File: config.mk
export PLATFORM = asap7
export DESIGN_NAME = interrupt_acceptor_flat
export DESIGN_NICKNAME = d
export VERILOG_FILES = /design/src/rtl/interrupt_acceptor_pkg.sv /design/src/rtl/interrupt_acceptor_if.sv /design/src/rtl/interrupt_acceptor.sv /design/src/flat_wrapper.sv
export SDC_FILE = /design/constraint.sdc
export NUM_CORES = 1
export LEC_CHECK = 0
export ABC_AREA = 1
export BUFFER_PORTS_ARGS = -buffer_cell BUFx2_ASAP7_75t_R
export CAP_MARGIN = 20
export CORE_MARGIN = 1
export CORE_UTILIZATION = 54
export CORNER = BC
export CTS_CLUSTER_DIAMETER = 50
export DETAILED_ROUTE_END_ITERATION = 6
export GPL_TIMING_DRIVEN = 1
export MAX_ROUTING_LAYER = M5
export PLACE_DENSITY_LB_ADDON = 0.05
export SYNTH_ARGS = -nofsm -noshare
export SYNTH_HDL_FRONTEND = slang
export SYNTH_SLANG_ARGS = --single-unit
export TNS_END_PERCENT = 1
File: constraint.sdc
# times in ps, capacitances in fF
create_clock -name clk -period 360 [get_ports clk]
set_input_delay 36 -clock clk [delete_from_list [all_inputs] [get_ports clk]]
set_output_delay 36 -clock clk [all_outputs]
set_load 2 [all_outputs]
File: src/rtl/interrupt_acceptor_pkg.sv
// ----------------------------------------------------------------------------
// interrupt_acceptor_pkg : shared CPU package holding the interrupt FSM
// encoding and the external-interrupt cause code. Rev 1.0
// ----------------------------------------------------------------------------
`default_nettype none

package interrupt_acceptor_pkg;

  typedef enum logic [2:0] {
    ST_IDLE    = 3'd0,
    ST_PEND    = 3'd1,
    ST_FLUSH   = 3'd2,
    ST_REDIR   = 3'd3,
    ST_HANDLER = 3'd4,
    ST_RET     = 3'd5
  } ia_state_e;

  localparam logic [31:0] MCAUSE_MEXT = 32'h8000_000B;

  // The handler is considered active from the flush until the return jump.
  function automatic logic ia_is_busy(input ia_state_e st);
    return (st == ST_FLUSH) || (st == ST_REDIR) ||
           (st == ST_HANDLER) || (st == ST_RET);
  endfunction

endpackage

`default_nettype wire

File: src/rtl/interrupt_acceptor_if.sv
// ----------------------------------------------------------------------------
// interrupt_acceptor_if : CSR, pipeline and trap-control signals between the
// core and the interrupt acceptor. Rev 1.0
// ----------------------------------------------------------------------------
`default_nettype none

interface interrupt_acceptor_if;

  logic        g_interrupt;
  logic        csr_mie;
  logic [31:0] csr_mtvec;
  logic [31:0] csr_mepc;
  logic [31:0] id_pc;
  logic        id_valid;
  logic        pipe_stall;
  logic        cmd_mret;

  logic        int_flush;
  logic        int_jmp;
  logic [31:0] int_jmp_pc;
  logic        mepc_we;
  logic [31:0] mepc_wdata;
  logic        mcause_we;
  logic [31:0] mcause_wdata;
  logic        mstatus_trap;
  logic        mstatus_mret;
  logic        int_busy;

  modport master (
    output g_interrupt, csr_mie, csr_mtvec, csr_mepc, id_pc, id_valid,
           pipe_stall, cmd_mret,
    input  int_flush, int_jmp, int_jmp_pc, mepc_we, mepc_wdata, mcause_we,
           mcause_wdata, mstatus_trap, mstatus_mret, int_busy
  );

  modport slave (
    input  g_interrupt, csr_mie, csr_mtvec, csr_mepc, id_pc, id_valid,
           pipe_stall, cmd_mret,
    output int_flush, int_jmp, int_jmp_pc, mepc_we, mepc_wdata, mcause_we,
           mcause_wdata, mstatus_trap, mstatus_mret, int_busy
  );

endinterface

`default_nettype wire

File: src/rtl/interrupt_acceptor.sv
// ----------------------------------------------------------------------------
// interrupt_acceptor : takes a machine external interrupt at a safe point,
// sequences flush / vector jump / MRET return. Rev 1.0
// ----------------------------------------------------------------------------
`default_nettype none

module interrupt_acceptor
  import interrupt_acceptor_pkg::*;
(
  input  wire logic         clk,
  input  wire logic         rst_n,
  interrupt_acceptor_if.slave bus
);

  ia_state_e   state_q, state_d;
  logic        pending_q, pending_d;
  logic        take_w;

  logic        int_flush_q;
  logic        int_jmp_q;
  logic [31:0] int_jmp_pc_q;
  logic        mepc_we_q;
  logic [31:0] mepc_wdata_q;
  logic        mcause_we_q;
  logic [31:0] mcause_wdata_q;
  logic        mstatus_trap_q;
  logic        mstatus_mret_q;
  logic        int_busy_q;

  assign take_w = (state_q == ST_PEND) && bus.csr_mie && bus.id_valid &&
                  !bus.pipe_stall;

  always_comb begin
    state_d = state_q;
    case (state_q)
      ST_IDLE:    if (pending_q || bus.g_interrupt) state_d = ST_PEND;
      ST_PEND:    if (take_w) state_d = ST_FLUSH;
      ST_FLUSH:   state_d = ST_REDIR;
      ST_REDIR:   state_d = ST_HANDLER;
      ST_HANDLER: if (bus.cmd_mret) state_d = ST_RET;
      ST_RET:     state_d = pending_q ? ST_PEND : ST_IDLE;
      default:    state_d = ST_IDLE;
    endcase
  end

  // A new request arriving in the same cycle as acceptance stays pending.
  assign pending_d = bus.g_interrupt ? 1'b1 : (take_w ? 1'b0 : pending_q);

  always_ff @(posedge clk or negedge rst_n) begin
    if (!rst_n) begin
      state_q        <= ST_IDLE;
      pending_q      <= 1'b0;
      int_flush_q    <= 1'b0;
      int_jmp_q      <= 1'b0;
      int_jmp_pc_q   <= 32'h0;
      mepc_we_q      <= 1'b0;
      mepc_wdata_q   <= 32'h0;
      mcause_we_q    <= 1'b0;
      mcause_wdata_q <= 32'h0;
      mstatus_trap_q <= 1'b0;
      mstatus_mret_q <= 1'b0;
      int_busy_q     <= 1'b0;
    end else begin
      state_q        <= state_d;
      pending_q      <= pending_d;
      int_flush_q    <= (state_d == ST_FLUSH);
      mepc_we_q      <= (state_d == ST_FLUSH);
      mcause_we_q    <= (state_d == ST_FLUSH);
      mstatus_trap_q <= (state_d == ST_FLUSH);
      int_jmp_q      <= (state_d == ST_REDIR) || (state_d == ST_RET);
      mstatus_mret_q <= (state_d == ST_RET);
      int_busy_q     <= ia_is_busy(state_d);
      if (take_w) begin
        mepc_wdata_q   <= bus.id_pc;
        mcause_wdata_q <= MCAUSE_MEXT;
      end
      if (state_d == ST_REDIR)
        int_jmp_pc_q <= bus.csr_mtvec & 32'hFFFF_FFFC;
      else if (state_d == ST_RET)
        int_jmp_pc_q <= bus.csr_mepc;
    end
  end

  assign bus.int_flush    = int_flush_q;
  assign bus.int_jmp      = int_jmp_q;
  assign bus.int_jmp_pc   = int_jmp_pc_q;
  assign bus.mepc_we      = mepc_we_q;
  assign bus.mepc_wdata   = mepc_wdata_q;
  assign bus.mcause_we    = mcause_we_q;
  assign bus.mcause_wdata = mcause_wdata_q;
  assign bus.mstatus_trap = mstatus_trap_q;
  assign bus.mstatus_mret = mstatus_mret_q;
  assign bus.int_busy     = int_busy_q;

endmodule

`default_nettype wire

File: src/flat_wrapper.sv
// flat-port wrapper written by rule: the top's interface ports become plain ports
module interrupt_acceptor_flat import interrupt_acceptor_pkg::*;
  (clk, rst_n, bus_g_interrupt, bus_csr_mie, bus_csr_mtvec, bus_csr_mepc, bus_id_pc, bus_id_valid, bus_pipe_stall, bus_cmd_mret, bus_int_flush, bus_int_jmp, bus_int_jmp_pc, bus_mepc_we, bus_mepc_wdata, bus_mcause_we, bus_mcause_wdata, bus_mstatus_trap, bus_mstatus_mret, bus_int_busy);
  interrupt_acceptor_if bus_i ();
  input  wire logic clk;
  input  wire logic rst_n;
  input wire logic [$bits(bus_i.g_interrupt)-1:0] bus_g_interrupt;
  input wire logic [$bits(bus_i.csr_mie)-1:0] bus_csr_mie;
  input wire logic [$bits(bus_i.csr_mtvec)-1:0] bus_csr_mtvec;
  input wire logic [$bits(bus_i.csr_mepc)-1:0] bus_csr_mepc;
  input wire logic [$bits(bus_i.id_pc)-1:0] bus_id_pc;
  input wire logic [$bits(bus_i.id_valid)-1:0] bus_id_valid;
  input wire logic [$bits(bus_i.pipe_stall)-1:0] bus_pipe_stall;
  input wire logic [$bits(bus_i.cmd_mret)-1:0] bus_cmd_mret;
  output wire logic [$bits(bus_i.int_flush)-1:0] bus_int_flush;
  output wire logic [$bits(bus_i.int_jmp)-1:0] bus_int_jmp;
  output wire logic [$bits(bus_i.int_jmp_pc)-1:0] bus_int_jmp_pc;
  output wire logic [$bits(bus_i.mepc_we)-1:0] bus_mepc_we;
  output wire logic [$bits(bus_i.mepc_wdata)-1:0] bus_mepc_wdata;
  output wire logic [$bits(bus_i.mcause_we)-1:0] bus_mcause_we;
  output wire logic [$bits(bus_i.mcause_wdata)-1:0] bus_mcause_wdata;
  output wire logic [$bits(bus_i.mstatus_trap)-1:0] bus_mstatus_trap;
  output wire logic [$bits(bus_i.mstatus_mret)-1:0] bus_mstatus_mret;
  output wire logic [$bits(bus_i.int_busy)-1:0] bus_int_busy;
  assign bus_i.g_interrupt = bus_g_interrupt;
  assign bus_i.csr_mie = bus_csr_mie;
  assign bus_i.csr_mtvec = bus_csr_mtvec;
  assign bus_i.csr_mepc = bus_csr_mepc;
  assign bus_i.id_pc = bus_id_pc;
  assign bus_i.id_valid = bus_id_valid;
  assign bus_i.pipe_stall = bus_pipe_stall;
  assign bus_i.cmd_mret = bus_cmd_mret;
  assign bus_int_flush = bus_i.int_flush;
  assign bus_int_jmp = bus_i.int_jmp;
  assign bus_int_jmp_pc = bus_i.int_jmp_pc;
  assign bus_mepc_we = bus_i.mepc_we;
  assign bus_mepc_wdata = bus_i.mepc_wdata;
  assign bus_mcause_we = bus_i.mcause_we;
  assign bus_mcause_wdata = bus_i.mcause_wdata;
  assign bus_mstatus_trap = bus_i.mstatus_trap;
  assign bus_mstatus_mret = bus_i.mstatus_mret;
  assign bus_int_busy = bus_i.int_busy;
  interrupt_acceptor u_core (.clk(clk), .rst_n(rst_n), .bus(bus_i));
endmodule
After elaboration in Yosys (flattened, before gate mapping). Index checks and enable logic that the tools add are counted.

Bits in registers: 73. Input port bits: 103. Output and inout bits: 103. Word-level logic and storage cells: 39.

Equality and inequality tests: 9. Muxes and demuxes: 9. Reductions and logical operators: 12.

Operators by type and width (count): $mux 32 (2); $pmux 3 s6 (1); $eq 3x2->1 const B (4); $eq 3x3->1 const B (4); $mux 3 (3); $logic_or 1x1->1 (5); $reduce_bool 2->1 (2); $eq 3x1->1 const B (1); $logic_and 1x1->1 (3); $logic_not 3->1 (1); $mux 1 (3); $logic_not 1->1 (1).

Depth between registers and ports, before layout. Gate-level depths: netlist of run 1.

Word-level depth: 10. Gate-level depth with buffers: 7. Mapped depth without buffers: 6.

Least setup slack after synthesis of run 1. Ideal clock, no wire load.

Path kind: register to register. From: reg u_core.state_q[0]. To: reg u_core.mepc_wdata_q[10], in the netlist u_core.bus.mepc_wdata[10]. Setup time: 15.3 ps. Arrival: 164.4 ps. Data required time: 344.7 ps. Path slack: 180.4 ps. Stages on the path, launching flop included: 8. Path buffers: 1. Period minus slack after synthesis: 179.6 ps. Cells stage by stage: DFFASRHQNx1 > INVx2 > NAND2x1 > NOR2x2 > NAND2x2 > INVx3 > BUFx4f > OAI21x1.

Longest elaborated chain between the ends: 4.

Ends and longest elaborated chain: start: declaration (line interrupt_acceptor.sv:15) `ia_state_e state_q, state_d;`; start signal: assignment (line interrupt_acceptor.sv:64) `state_q <= state_d;`; $eq 3x1->1 (line interrupt_acceptor.sv:30) `assign take_w = (state_q == ST_PEND) && bus.csr_mie && bus.id_valid &&`; $logic_and 1x1->1 (3 in series) (line interrupt_acceptor.sv:30); end signal: assignment (line interrupt_acceptor.sv:74) `mepc_wdata_q <= bus.id_pc;`; end: declaration (line interrupt_acceptor.sv:23) `logic [31:0] mepc_wdata_q;`.

No other way between the ends. A chain may end at the register's enable or synchronous reset.

Worst setup path after layout of run 1.
From: reg u_core.state_q[1]. To: reg u_core.int_jmp_pc_q[30], in the netlist u_core.bus.int_jmp_pc[30].

Longest elaborated chain between the ends: 8. Elaborated cells on any way between the ends: 17. Classes of those cells: 7 x eq/ne; 5 x mux; 5 x reduce/logical.

Ends and longest elaborated chain: $eq 3x1->1 (line interrupt_acceptor.sv:30, interrupt_acceptor.sv:35); $logic_and 1x1->1 (3 in series) (line interrupt_acceptor.sv:30); $mux 3 (line interrupt_acceptor.sv:37) `ST_PEND: if (take_w) state_d = ST_FLUSH;`; $pmux 3 s6 (*) (line interrupt_acceptor.sv:35) `case (state_q)`; $eq 3x2->1 / $eq 3x3->1 (equally long branches) (line interrupt_acceptor.sv:77, interrupt_acceptor.sv:79); $mux 32 / $reduce_bool 2->1 (equally long branches); end signal: assignment (line interrupt_acceptor.sv:78) `int_jmp_pc_q <= bus.csr_mtvec & 32'hFFFF_FFFC;`; end signal: assignment (line interrupt_acceptor.sv:80) `int_jmp_pc_q <= bus.csr_mepc;`; end: declaration (line interrupt_acceptor.sv:21) `logic [31:0] int_jmp_pc_q;`.

Mark *: on every way between the ends. The rest lies on a longest branch, timed or not.

==> impl_metrics.env, run 1 <==
export IMPL_status="finished, final reports clean"
export IMPL_via_per_inst=5.75
export IMPL_slew_viol_final=0
export IMPL_synthDominantCellAreaShare_pct=43.1
export IMPL_period_minus_slack_ps=251
export IMPL_worstPathMaxFanout=30
export IMPL_drt_pass1_iterations=3
export IMPL_die_area_sq_um=167
export IMPL_io_pins=206
export IMPL_setup_viol=0
export IMPL_routabilityCongestion=0.585
export IMPL_cap_violations=0
export IMPL_drc=0
export IMPL_reg2regPathDepth=7
export IMPL_area_delta_synth_final_pct=27.2
export IMPL_initial_core_util_pct=54.8
export IMPL_numCtsBuffers=9
export IMPL_cts_num_sinks=73
export IMPL_post_synth_top_area_cell="DFFASRHQNx1"
export IMPL_ys_warn_count=1
export IMPL_seq_area_sq_um=27.7
export IMPL_rsz0062_at_grt="no"
export IMPL_cts_resized=0
export IMPL_final_cells=807
export IMPL_hpwl_mm=1.01
export IMPL_drive_above_1_share_pct=28.7
export IMPL_rows=40
export IMPL_p_switching_mw=0.687
export IMPL_p_int_mw=0.892
export IMPL_worst_slew_pin_slew_ps=136
export IMPL_syn_area_per_cell_sq_um=0.132
export IMPL_cts_root_buffer="BUFx4"
export IMPL_cts_buffer_depth=2
export IMPL_synth_cells=487
export IMPL_arrival_ps=284
export IMPL_dp_cells=789
export IMPL_overflow=0
export IMPL_n_fill_cell=684
export IMPL_grt_pass1_vias=4614
export IMPL_p_clk_share_pct=12.9
export IMPL_finClkSkew_ps=2.38
export IMPL_hp_class="primary input to flop"
export IMPL_ir_drop_v=0.00747
export IMPL_m4WireLength_um=143
export IMPL_diodes=0
export IMPL_p_seq_share_pct=37.2
export IMPL_layout_nets=825
export IMPL_holdPathStages=3
export IMPL_pwr_share_comb_pct=49.9
export IMPL_wire_per_inst_um=1.58
export IMPL_dieWidth_um=12.9
export IMPL_synth_cell_types=22
export IMPL_totalNegativeSetupSlack_ps=0
export IMPL_wl_m3_um=581
export IMPL_p_total_mw=1.58
export IMPL_cts_max_level=3
export IMPL_gr_usage_all_layers_pct=12.3
export IMPL_grt_max_degree=74
export IMPL_routed_wl_mm=1.28
export IMPL_async_reset_ff_share_pct=100
export IMPL_cts_tree="built"
export IMPL_worstSkewPairLatency_ps=46
export IMPL_clk_pin_slew_ps=18
export IMPL_io_buffers=175
export IMPL_start_kind="flop"
export IMPL_critical_path_class="flop to flop"
export IMPL_multiInputGateArea_sq_um=26.9
export IMPL_r2r_slack_ps=109
export IMPL_syn_area_sq_um=64.2
export IMPL_grt_pass1_wl_mm=2.05
export IMPL_yosysMostFrequentCell="INVx1"
export IMPL_final_antenna_net_count=0
export IMPL_max_slew_margin_pct=57.6
export IMPL_hold_violations=0
export IMPL_cp_data_required_time_ps=393
export IMPL_fmax_ghz=3.98
export IMPL_ys_seq_area_share_pct=43.1
export IMPL_period_share_pct=69.8
export IMPL_p_leak_nw=36.9
export IMPL_wl_m2_um=435
export IMPL_synthTopCellsByCount="INVx1, NAND2x1, OAI21x1"
export IMPL_die_h_um=12.9
export IMPL_end_kind="flop"
export IMPL_core_sq_um=117
export IMPL_vias=4642
export IMPL_ys_ff_latch=73
export IMPL_drtIter0Drc=63
export IMPL_powerDensity_nw_per_um2=19300
export IMPL_synth_area_leaders="DFFASRHQNx1, OAI21x1, NAND2x1"
export IMPL_synth_ff_type="DFFASRHQNx1"
export IMPL_switching_share_pct=43.5
-- routing by layer --
metal  up-vias  GRT usage [%]  part of all wire [%]
M1        1801              -                     -
M2        2390           20.0                    34
M3         320           17.5                    45
M4         131           4.02                    11
M5           0           5.59                   9.2
M6           0              -                     0
M7           -              -                     0
-- cells by family (layout without fill, tap and decap cells) --
logic type	after synthesis	after routing	synth area share, %
buffers and inverters	168	309	14.9
other	2	101	0.136
AOI/OAI and AO/OA	101	101	18.3
DFF	73	73	43.1
and+or+nand+nor	143	143	23.6
-- cell usage in the layout (no fill, tap or decap), types with 2 or more instances in the layout --
cell	netlist	final
DFFASRHQNx1	73	73
BUFx4	0	9
BUFx3	4	7
AOI21x1	3	3
AND3x1	2	2
TIEHIx1	1	73
INVx1	105	105
NAND2x1	99	99
NAND3x1	34	34
NAND2x2	2	2
OAI21x1	95	95
INVx3	2	5
INVx4	0	2
NOR2x1	4	4
TIELOx1	1	28
BUFx2	50	176
-- power groups by stage --
stage                     Combinational, mW  Clock [mW]  Sequential [mW]
after detailed placement              0.793           0            0.597
after global placement                0.786           0            0.595
after floorplan                       0.583           0            0.585
final                                 0.788       0.204            0.587
after CTS                             0.795       0.208            0.589
after global routing                  0.830       0.217            0.596
-- per-stage QoR --
stage	utilization (%)	instance area [sq um]	setup slack [ps]	hold slack, ps
final	69.7	81.7	109	2.90
after CTS	69.4	81.3	112	0.215
after floorplan	-	68.6	180	19.1
after global placement	68.0	79.7	117	37.5
after detailed placement	68.0	79.7	115	38.1
after global routing	69.7	81.7	100	0.442
-- final cells by class --
class	count	share of cell area [%]
multi-input combinational	244	33.0
clock buffer	10	1.41
tie	101	5.41
sequential	73	33.9
tap	80	2.86
clock inverter	6	0.607
timing repair buffer	185	17.0
inverter	108	5.87
-- final timing paths --
check | from | end
hold reg to reg | u_core.bus.mepc_wdata[6] | u_core.bus.mepc_wdata[6]
max in group asynchronous | rst_n | u_core.bus.int_jmp_pc[27]
hold / removal | bus_csr_mepc[0] | u_core.bus.int_jmp_pc[0]
min in group asynchronous | rst_n | u_core.bus.int_jmp_pc[4]
setup reg to reg | u_core.state_q[1] | u_core.bus.int_jmp_pc[30]
setup / recovery | u_core.state_q[1] | u_core.bus.int_jmp_pc[30]
-- worst max-delay path, stage by stage (launching register included) --
cell         delay, ps
DFFASRHQNx1         69
BUFx3               39
NAND2x1             26
NOR2x1              12
AOI21x1             10
BUFx3               42
NAND2x1             13
NAND2x1             13
-- flip-flops by register name, indices dropped and copies added, names as in the netlist --
register                 count
u_core.bus.int_busy          1
u_core.bus.int_flush         1
u_core.bus.int_jmp           1
u_core.bus.int_jmp_pc       32
u_core.bus.mcause_wdata      1
u_core.bus.mepc_wdata       32
u_core.bus.mstatus_mret      1
u_core.pending_q             1
u_core.state_q               3
-- what timing repair did --
action | in CTS | in global routing
endpoints found under the hold margin | 0 | 1
setup buffers | 0 | 0
hold buffers | 0 | 1
Power figures use the tool's default switching activity.
==> run 2, diff against run 1 <==
--- a/config.mk
+++ b/config.mk
@@ -5,11 +5,11 @@
 export SDC_FILE = /design/constraint.sdc
 export NUM_CORES = 1
 export LEC_CHECK = 0
-export ABC_AREA = 1
+export ABC_AREA = 0
 export BUFFER_PORTS_ARGS = -buffer_cell BUFx2_ASAP7_75t_R
 export CAP_MARGIN = 20
 export CORE_MARGIN = 1
-export CORE_UTILIZATION = 54
+export CORE_UTILIZATION = 43
 export CORNER = BC
 export CTS_CLUSTER_DIAMETER = 50
 export DETAILED_ROUTE_END_ITERATION = 6
==> constraint.sdc (replaced) <==
# times in ps, capacitances in fF
create_clock -name clk -period 210 [get_ports clk]
set_input_delay 21 -clock clk [delete_from_list [all_inputs] [get_ports clk]]
set_output_delay 21 -clock clk [all_outputs]
set_load 2 [all_outputs]
==> run 2 against run 1 <==
Compared with the run above:
- maximum frequency grew 25%
- setup slack lost 100 ps
- die area is essentially flat
- critical endpoint is now u_core.bus.int_jmp_pc[9]
- first-iteration DRC count grew 86%
- critical path type unchanged
- synthesized cell count shrank 28%
==> impl_metrics.env, run 2 <==
export IMPL_end_kind="flop"
export IMPL_ys_warn_count=1
export IMPL_cts_setup_buffers=0
export IMPL_wire_per_inst_um=1.50
export IMPL_period_minus_slack_ps=202
export IMPL_max_stage_delay_ps=58
export IMPL_syn_area_sq_um=51.2
export IMPL_crit_family="flip-flops"
export IMPL_gr_usage_all_layers_pct=12.0
export IMPL_setup_viol=0
export IMPL_vias=4384
export IMPL_placed_cell_area_sq_um=67.5
export IMPL_synth_area_leaders="DFFASRHQNx1, OA22x2, INVx1"
export IMPL_die_h_um=12.9
export IMPL_synth_cells=351
export IMPL_initial_core_util_pct=43.7
export IMPL_crit_path_cell_trace="INVx1, OR3x2, BUFx6f, OA22x2, BUFx2, OA21x2"
export IMPL_totalNegativeSetupSlack_ps=0
export IMPL_hp_class="primary input to async pin"
export IMPL_cts_max_level=3
export IMPL_io_buffers=175
export IMPL_cp_data_required_time_ps=243
export IMPL_critPathBufInv=3
export IMPL_io_pins=206
export IMPL_diodes=0
export IMPL_rows=40
export IMPL_routed_wl_mm=1.22
export IMPL_final_cell_mix="BUFx2, INVx1, DFFASRHQNx1, TIEHIx1, OA21x2"
export IMPL_worst_slew_pin_slew_ps=85.2
export IMPL_yosysMostFrequentCell="INVx1"
export IMPL_overflow=0
export IMPL_p_leak_nw=41.0
export IMPL_cts_buffer_depth=2
export IMPL_dieWidth_um=12.9
export IMPL_powerDensity_nw_per_um2=32400
export IMPL_synth_ff_type="DFFASRHQNx1"
export IMPL_area_delta_synth_final_pct=54.0
export IMPL_finish_instance_area_sq_um=78.8
export IMPL_synthDominantCellAreaShare_pct=54.1
export IMPL_via_per_inst=5.41
export IMPL_ys_ff_latch=73
export IMPL_async_reset_ff_share_pct=100
export IMPL_final_antenna_net_count=0
export IMPL_synth_comb_area_leader="compound AO/OA/AOI/OAI gates"
export IMPL_synth_fa_ha_area_share_pct=0
export IMPL_drc=0
export IMPL_cts_root_buffer="BUFx4"
export IMPL_numCtsBuffers=9
export IMPL_arrival_ps=235
export IMPL_grt_pass1_vias=4518
export IMPL_layout_nets=828
export IMPL_cts_resized=0
export IMPL_drtIter0Drc=117
export IMPL_cap_violations=0
export IMPL_cts_num_sinks=73
export IMPL_max_slew_margin_pct=73.4
export IMPL_core_sq_um=117
export IMPL_period_share_pct=96.1
export IMPL_ys_seq_area_share_pct=54.1
export IMPL_hold_violations=0
export IMPL_status="finished, final reports clean"
export IMPL_final_common_cell="BUFx2"
export IMPL_ir_drop_v=0.0156
export IMPL_drive_above_1_share_pct=63.0
export IMPL_slowest_stage="DFFASRHQNx1"
export IMPL_die_area_sq_um=167
export IMPL_hpwl_um=862
export IMPL_routabilityCongestion=0.588
export IMPL_rsz0062_at_grt="no"
export IMPL_post_synth_top_area_cell="DFFASRHQNx1"
export IMPL_yosys_area_share_xor_xnor_pct=0
export IMPL_yosys_area_share_simple_pct=8.49
export IMPL_worstSkewPairLatency_ps=46
export IMPL_grt_max_degree=36
export IMPL_grt_pass1_wl_mm=2.00
export IMPL_fmax_ghz=4.95
export IMPL_worstPathMaxFanout=24
export IMPL_start_kind="flop"
export IMPL_finClkSkew_ps=2.62
export IMPL_critical_path_class="flop to flop"
export IMPL_clk_pin_slew_ps=18
export IMPL_syn_area_per_cell_sq_um=0.146
export IMPL_cts_tree="built"
export IMPL_synth_cell_types=26
export IMPL_synthTopCellsByCount="INVx1, DFFASRHQNx1, BUFx2"
export IMPL_slew_viol_final=0
export IMPL_drt_pass1_iterations=4
export IMPL_synth_compound_area_share_pct=22.3
export IMPL_hold_buffers=130
==> run 2: cell families (layout without fill, tap and decap cells) <==
group	count (synthesis)	count (layout)
AOI/OAI and AO/OA	98	98
buffers and inverters	130	410
DFF	73	73
other	2	101
and+or+nand+nor	48	48
==> run 2: per-stage QoR <==
stage | utilization (%) | instances | total power, mW | setup slack, ps | hold WS [ps]
floorplan | - | 450 | 1.78 | 36.8 | 4.10
global placement | 57.6 | 664 | 2.12 | 25.0 | 33.7
detailed placement | 57.6 | 664 | 2.13 | 23.9 | 34.1
CTS | 67.2 | 810 | 2.56 | 12.7 | 3.20
global route | 67.2 | 810 | 2.64 | 4.51 | 1.77
finish | 67.2 | 810 | 2.55 | 8.12 | 2.22
==> run 2: layout make-up <==
class / count / area [sq um]
clock buffer: 12 / 1.50
clock inverter: 4 / 0.292
fill: 657 / 38.4
inverter: 79 / 3.50
multi-input combinational: 146 / 15.7
sequential: 73 / 27.7
tap: 80 / 2.33
tie: 101 / 4.42
timing repair buffer: 315 / 23.3
==> run 2: path summary, 6_finish.rpt <==
check | start | endpoint | slack (ps) | cells after the start
max in group asynchronous | rst_n | u_core.bus.mepc_wdata[23] | 179 | 3
hold / removal | rst_n | u_core.bus.int_jmp_pc[5] | 2 | 3
hold reg to reg | u_core.bus.mcause_wdata[0] | u_core.bus.mcause_wdata[0] | 38 | 1
setup reg to reg | u_core.state_q[0] | u_core.bus.int_jmp_pc[9] | 8 | 6
min in group clk | bus_csr_mepc[1] | u_core.bus.int_jmp_pc[1] | 6 | 5
setup / recovery | u_core.state_q[0] | u_core.bus.int_jmp_pc[9] | 8 | 6
==> run 2: per-layer routing <==
layer	GRT usage, %	wire length (um)	up-vias
M7	-	0	-
M6	-	0	0
M4	4.30	143	134
M3	18.2	572	320
M2	18.3	401	2215
M1	-	-	1715
M5	4.84	102	0
==> run 2: worst min-delay path: cells and delay by family <==
kind / cells / cell delay [ps]
buffers and inverters: 3 / 50
==> run 2: power breakdown <==
part           internal, mW  total (mW)  switching, mW
Sequential            0.857       0.939         0.0822
Clock                 0.186       0.372          0.185
Combinational         0.688        1.24          0.552
==> run 3, diff against run 2 <==
--- a/config.mk
+++ b/config.mk
@@ -8,8 +8,10 @@
 export ABC_AREA = 0
 export BUFFER_PORTS_ARGS = -buffer_cell BUFx2_ASAP7_75t_R
 export CAP_MARGIN = 20
+export CELL_PAD_IN_SITES_DETAIL_PLACEMENT = 0
+export CELL_PAD_IN_SITES_GLOBAL_PLACEMENT = 1
 export CORE_MARGIN = 1
-export CORE_UTILIZATION = 43
+export CORE_UTILIZATION = 32
 export CORNER = BC
 export CTS_CLUSTER_DIAMETER = 50
 export DETAILED_ROUTE_END_ITERATION = 6
==> run 3 against run 2 <==
Compared with the run above:
- non-clock buffer count down 2
- global-route usage down 2.2 points
- final area down 0.15%
- sequential power about the same
- die area up 29%
- register-to-register slack worse by 4 ps
- utilization down 17 points
- maximum frequency down 1.8%
- flip-flop and latch count unchanged
- hold slack worse by 2.1 ps
- critical path type unchanged
- largest power group unchanged
- highest routed layer unchanged
==> impl_metrics.env, run 3 (synthesis gave the netlist of run 2 again) <==
export IMPL_p_clk_share_pct=13.7
export IMPL_p_switching_mw=0.835
export IMPL_worstPathMaxFanout=26
export IMPL_m4WireLength_um=145
export IMPL_period_minus_slack_ps=206
export IMPL_routed_wl_mm=1.28
export IMPL_powerDensity_nw_per_um2=32000
export IMPL_worstSkewPairLatency_ps=47
export IMPL_final_antenna_net_count=0
export IMPL_start_kind="flop"
export IMPL_critPathBufInv=2
export IMPL_p_int_mw=1.68
export IMPL_max_stage_delay_ps=58
export IMPL_vias=4301
export IMPL_p_leak_nw=40.5
export IMPL_grt_max_degree=74
export IMPL_cap_violations=0
export IMPL_ir_drop_v=0.00566
export IMPL_hpwl_um=926
export IMPL_gr_usage_all_layers_pct=9.78
export IMPL_grt_pass1_vias=4621
export IMPL_pwr_share_comb_pct=49.0
export IMPL_slew_viol_final=0
export IMPL_p_seq_share_pct=37.3
export IMPL_io_pins=206
export IMPL_r2r_slack_ps=4
export IMPL_drc=0
export IMPL_cts_root_buffer="BUFx4"
export IMPL_cts_setup_buffers=0
export IMPL_layout_nets=826
export IMPL_r2r_start="u_core.state_q[0]"
export IMPL_io_buffers=175
export IMPL_final_cells=820
export IMPL_cts_tree="built"
export IMPL_drt_pass1_iterations=3
export IMPL_reg2reg_to="u_core.bus.int_jmp_pc[2]"
export IMPL_cts_max_level=3
export IMPL_routabilityCongestion=0.588
export IMPL_worst_slew_pin_slew_ps=120
export IMPL_rows=46
export IMPL_crit_family="flip-flops"
export IMPL_status="finished, final reports clean"
export IMPL_cts_num_sinks=73
export IMPL_hold_violations=0
export IMPL_wl_m3_um=557
export IMPL_p_total_mw=2.52
export IMPL_reg2regPathDepth=6
export IMPL_period_share_pct=97.9
export IMPL_rsz0062_at_grt="no"
export IMPL_die_h_um=14.6
export IMPL_cts_buffer_depth=2
export IMPL_setup_viol=0
export IMPL_die_area_sq_um=215
export IMPL_wire_per_inst_um=1.55
export IMPL_dp_cells=675
export IMPL_initial_core_util_pct=32.7
export IMPL_final_cell_mix="BUFx2, INVx1, DFFASRHQNx1, TIEHIx1, OA21x2"
export IMPL_area_delta_synth_final_pct=53.8
export IMPL_overflow=0
export IMPL_dieWidth_um=14.6
export IMPL_numCtsBuffers=9
export IMPL_crit_path_cell_trace="NAND2x1, OR3x2, BUFx6f, OA22x2, BUFx2, OA21x2"
export IMPL_arrival_ps=239
export IMPL_max_slew_margin_pct=62.6
export IMPL_finClkSkew_ps=3.00
export IMPL_cp_data_required_time_ps=244
export IMPL_clk_pin_slew_ps=18
export IMPL_via_per_inst=5.25
export IMPL_drive_above_1_share_pct=62.9
export IMPL_final_common_cell="BUFx2"
export IMPL_slowest_stage="DFFASRHQNx1"
export IMPL_diodes=0
export IMPL_drtIter0Drc=91
export IMPL_wl_m2_um=467
export IMPL_hp_class="primary input to async pin"
export IMPL_fmax_ghz=4.86
export IMPL_totalNegativeSetupSlack_ps=0
export IMPL_critical_path_class="flop to flop"
export IMPL_switching_share_pct=33.2
export IMPL_end_kind="flop"
export IMPL_core_sq_um=156
export IMPL_grt_pass1_wl_mm=2.06
==> run 3: cell count changes in the layout (fill, tap and decap cells not counted) <==
cell and delta:
INVx3 -2, BUFx12 -1, BUFx8 -1, BUFx2 -1, INVx5 +1, BUFx6f -2
INVx4 +3, BUFx3 +1
==> run 3: power by group through the flow <==
stage	combinational (mW)	clock [mW]	sequential, mW
global route	1.30	0.371	0.951
floorplan	0.833	0	0.944
CTS	1.25	0.355	0.940
detailed placement	1.18	0	0.955
global placement	1.18	0	0.955
finish	1.24	0.344	0.939
==> run 3: cell type report <==
class,count,area (sq um)
clock buffers,10,1.09
fillers,876,77.6
flip-flops and latches,73,27.7
repair buffers,313,23.1
tie cells,101,4.42
multi-input cells,146,15.7
clock inverters,6,0.510
well taps,92,2.68
inverters,79,3.50
==> run 3: layer usage <==
metal  vias up  global-route usage, %  part of all wire (%)
M1        1711                      -                     -
M2        2185                   14.7                    37
M3         286                   14.3                    44
M4         119                   3.89                    11
M5           0                   4.27                   8.3
M6           0                      -                     0
M7           -                      -                     0
==> run 3: timing repair <==
item | in CTS | in global routing
gates resized for setup | 0 | 0
hold buffers | 129 | 0
endpoints found under the hold margin | 133 | 0
==> run 3: worst max path at each step <==
stage / slack (ps) / cells past startpoint / startpoint / endpoint
after floorplan: 37 / 5 / u_core.state_q[0] / u_core.bus.int_jmp_pc[10]
after global placement: 20 / 5 / u_core.state_q[0] / u_core.bus.int_jmp_pc[26]
after detailed placement: 20 / 4 / u_core.state_q[1] / u_core.bus.mepc_wdata[28]
after CTS: 11 / 6 / u_core.state_q[0] / u_core.bus.int_jmp_pc[2]
after global routing: 1 / 6 / u_core.state_q[0] / u_core.bus.int_jmp_pc[17]
final: 4 / 6 / u_core.state_q[0] / u_core.bus.int_jmp_pc[2]
==> run 3: worst min-delay path, stage by stage <==
cell,delay [ps]
BUFx2,10
BUFx2,12
BUFx6f,29
==> run 3: stage by stage <==
stage / area, sq um / worst slack, ps / hold slack (ps) / util [%]
floorplan: 55.5 / 36.8 / 4.10 / -
global placement: 67.7 / 20.4 / 33.8 / 43.3
detailed placement: 67.7 / 19.5 / 33.7 / 43.3
CTS: 78.7 / 10.6 / 2.78 / 50.4
global route: 78.7 / 1.17 / 1.91 / 50.4
finish: 78.7 / 4.35 / 0.138 / 50.4
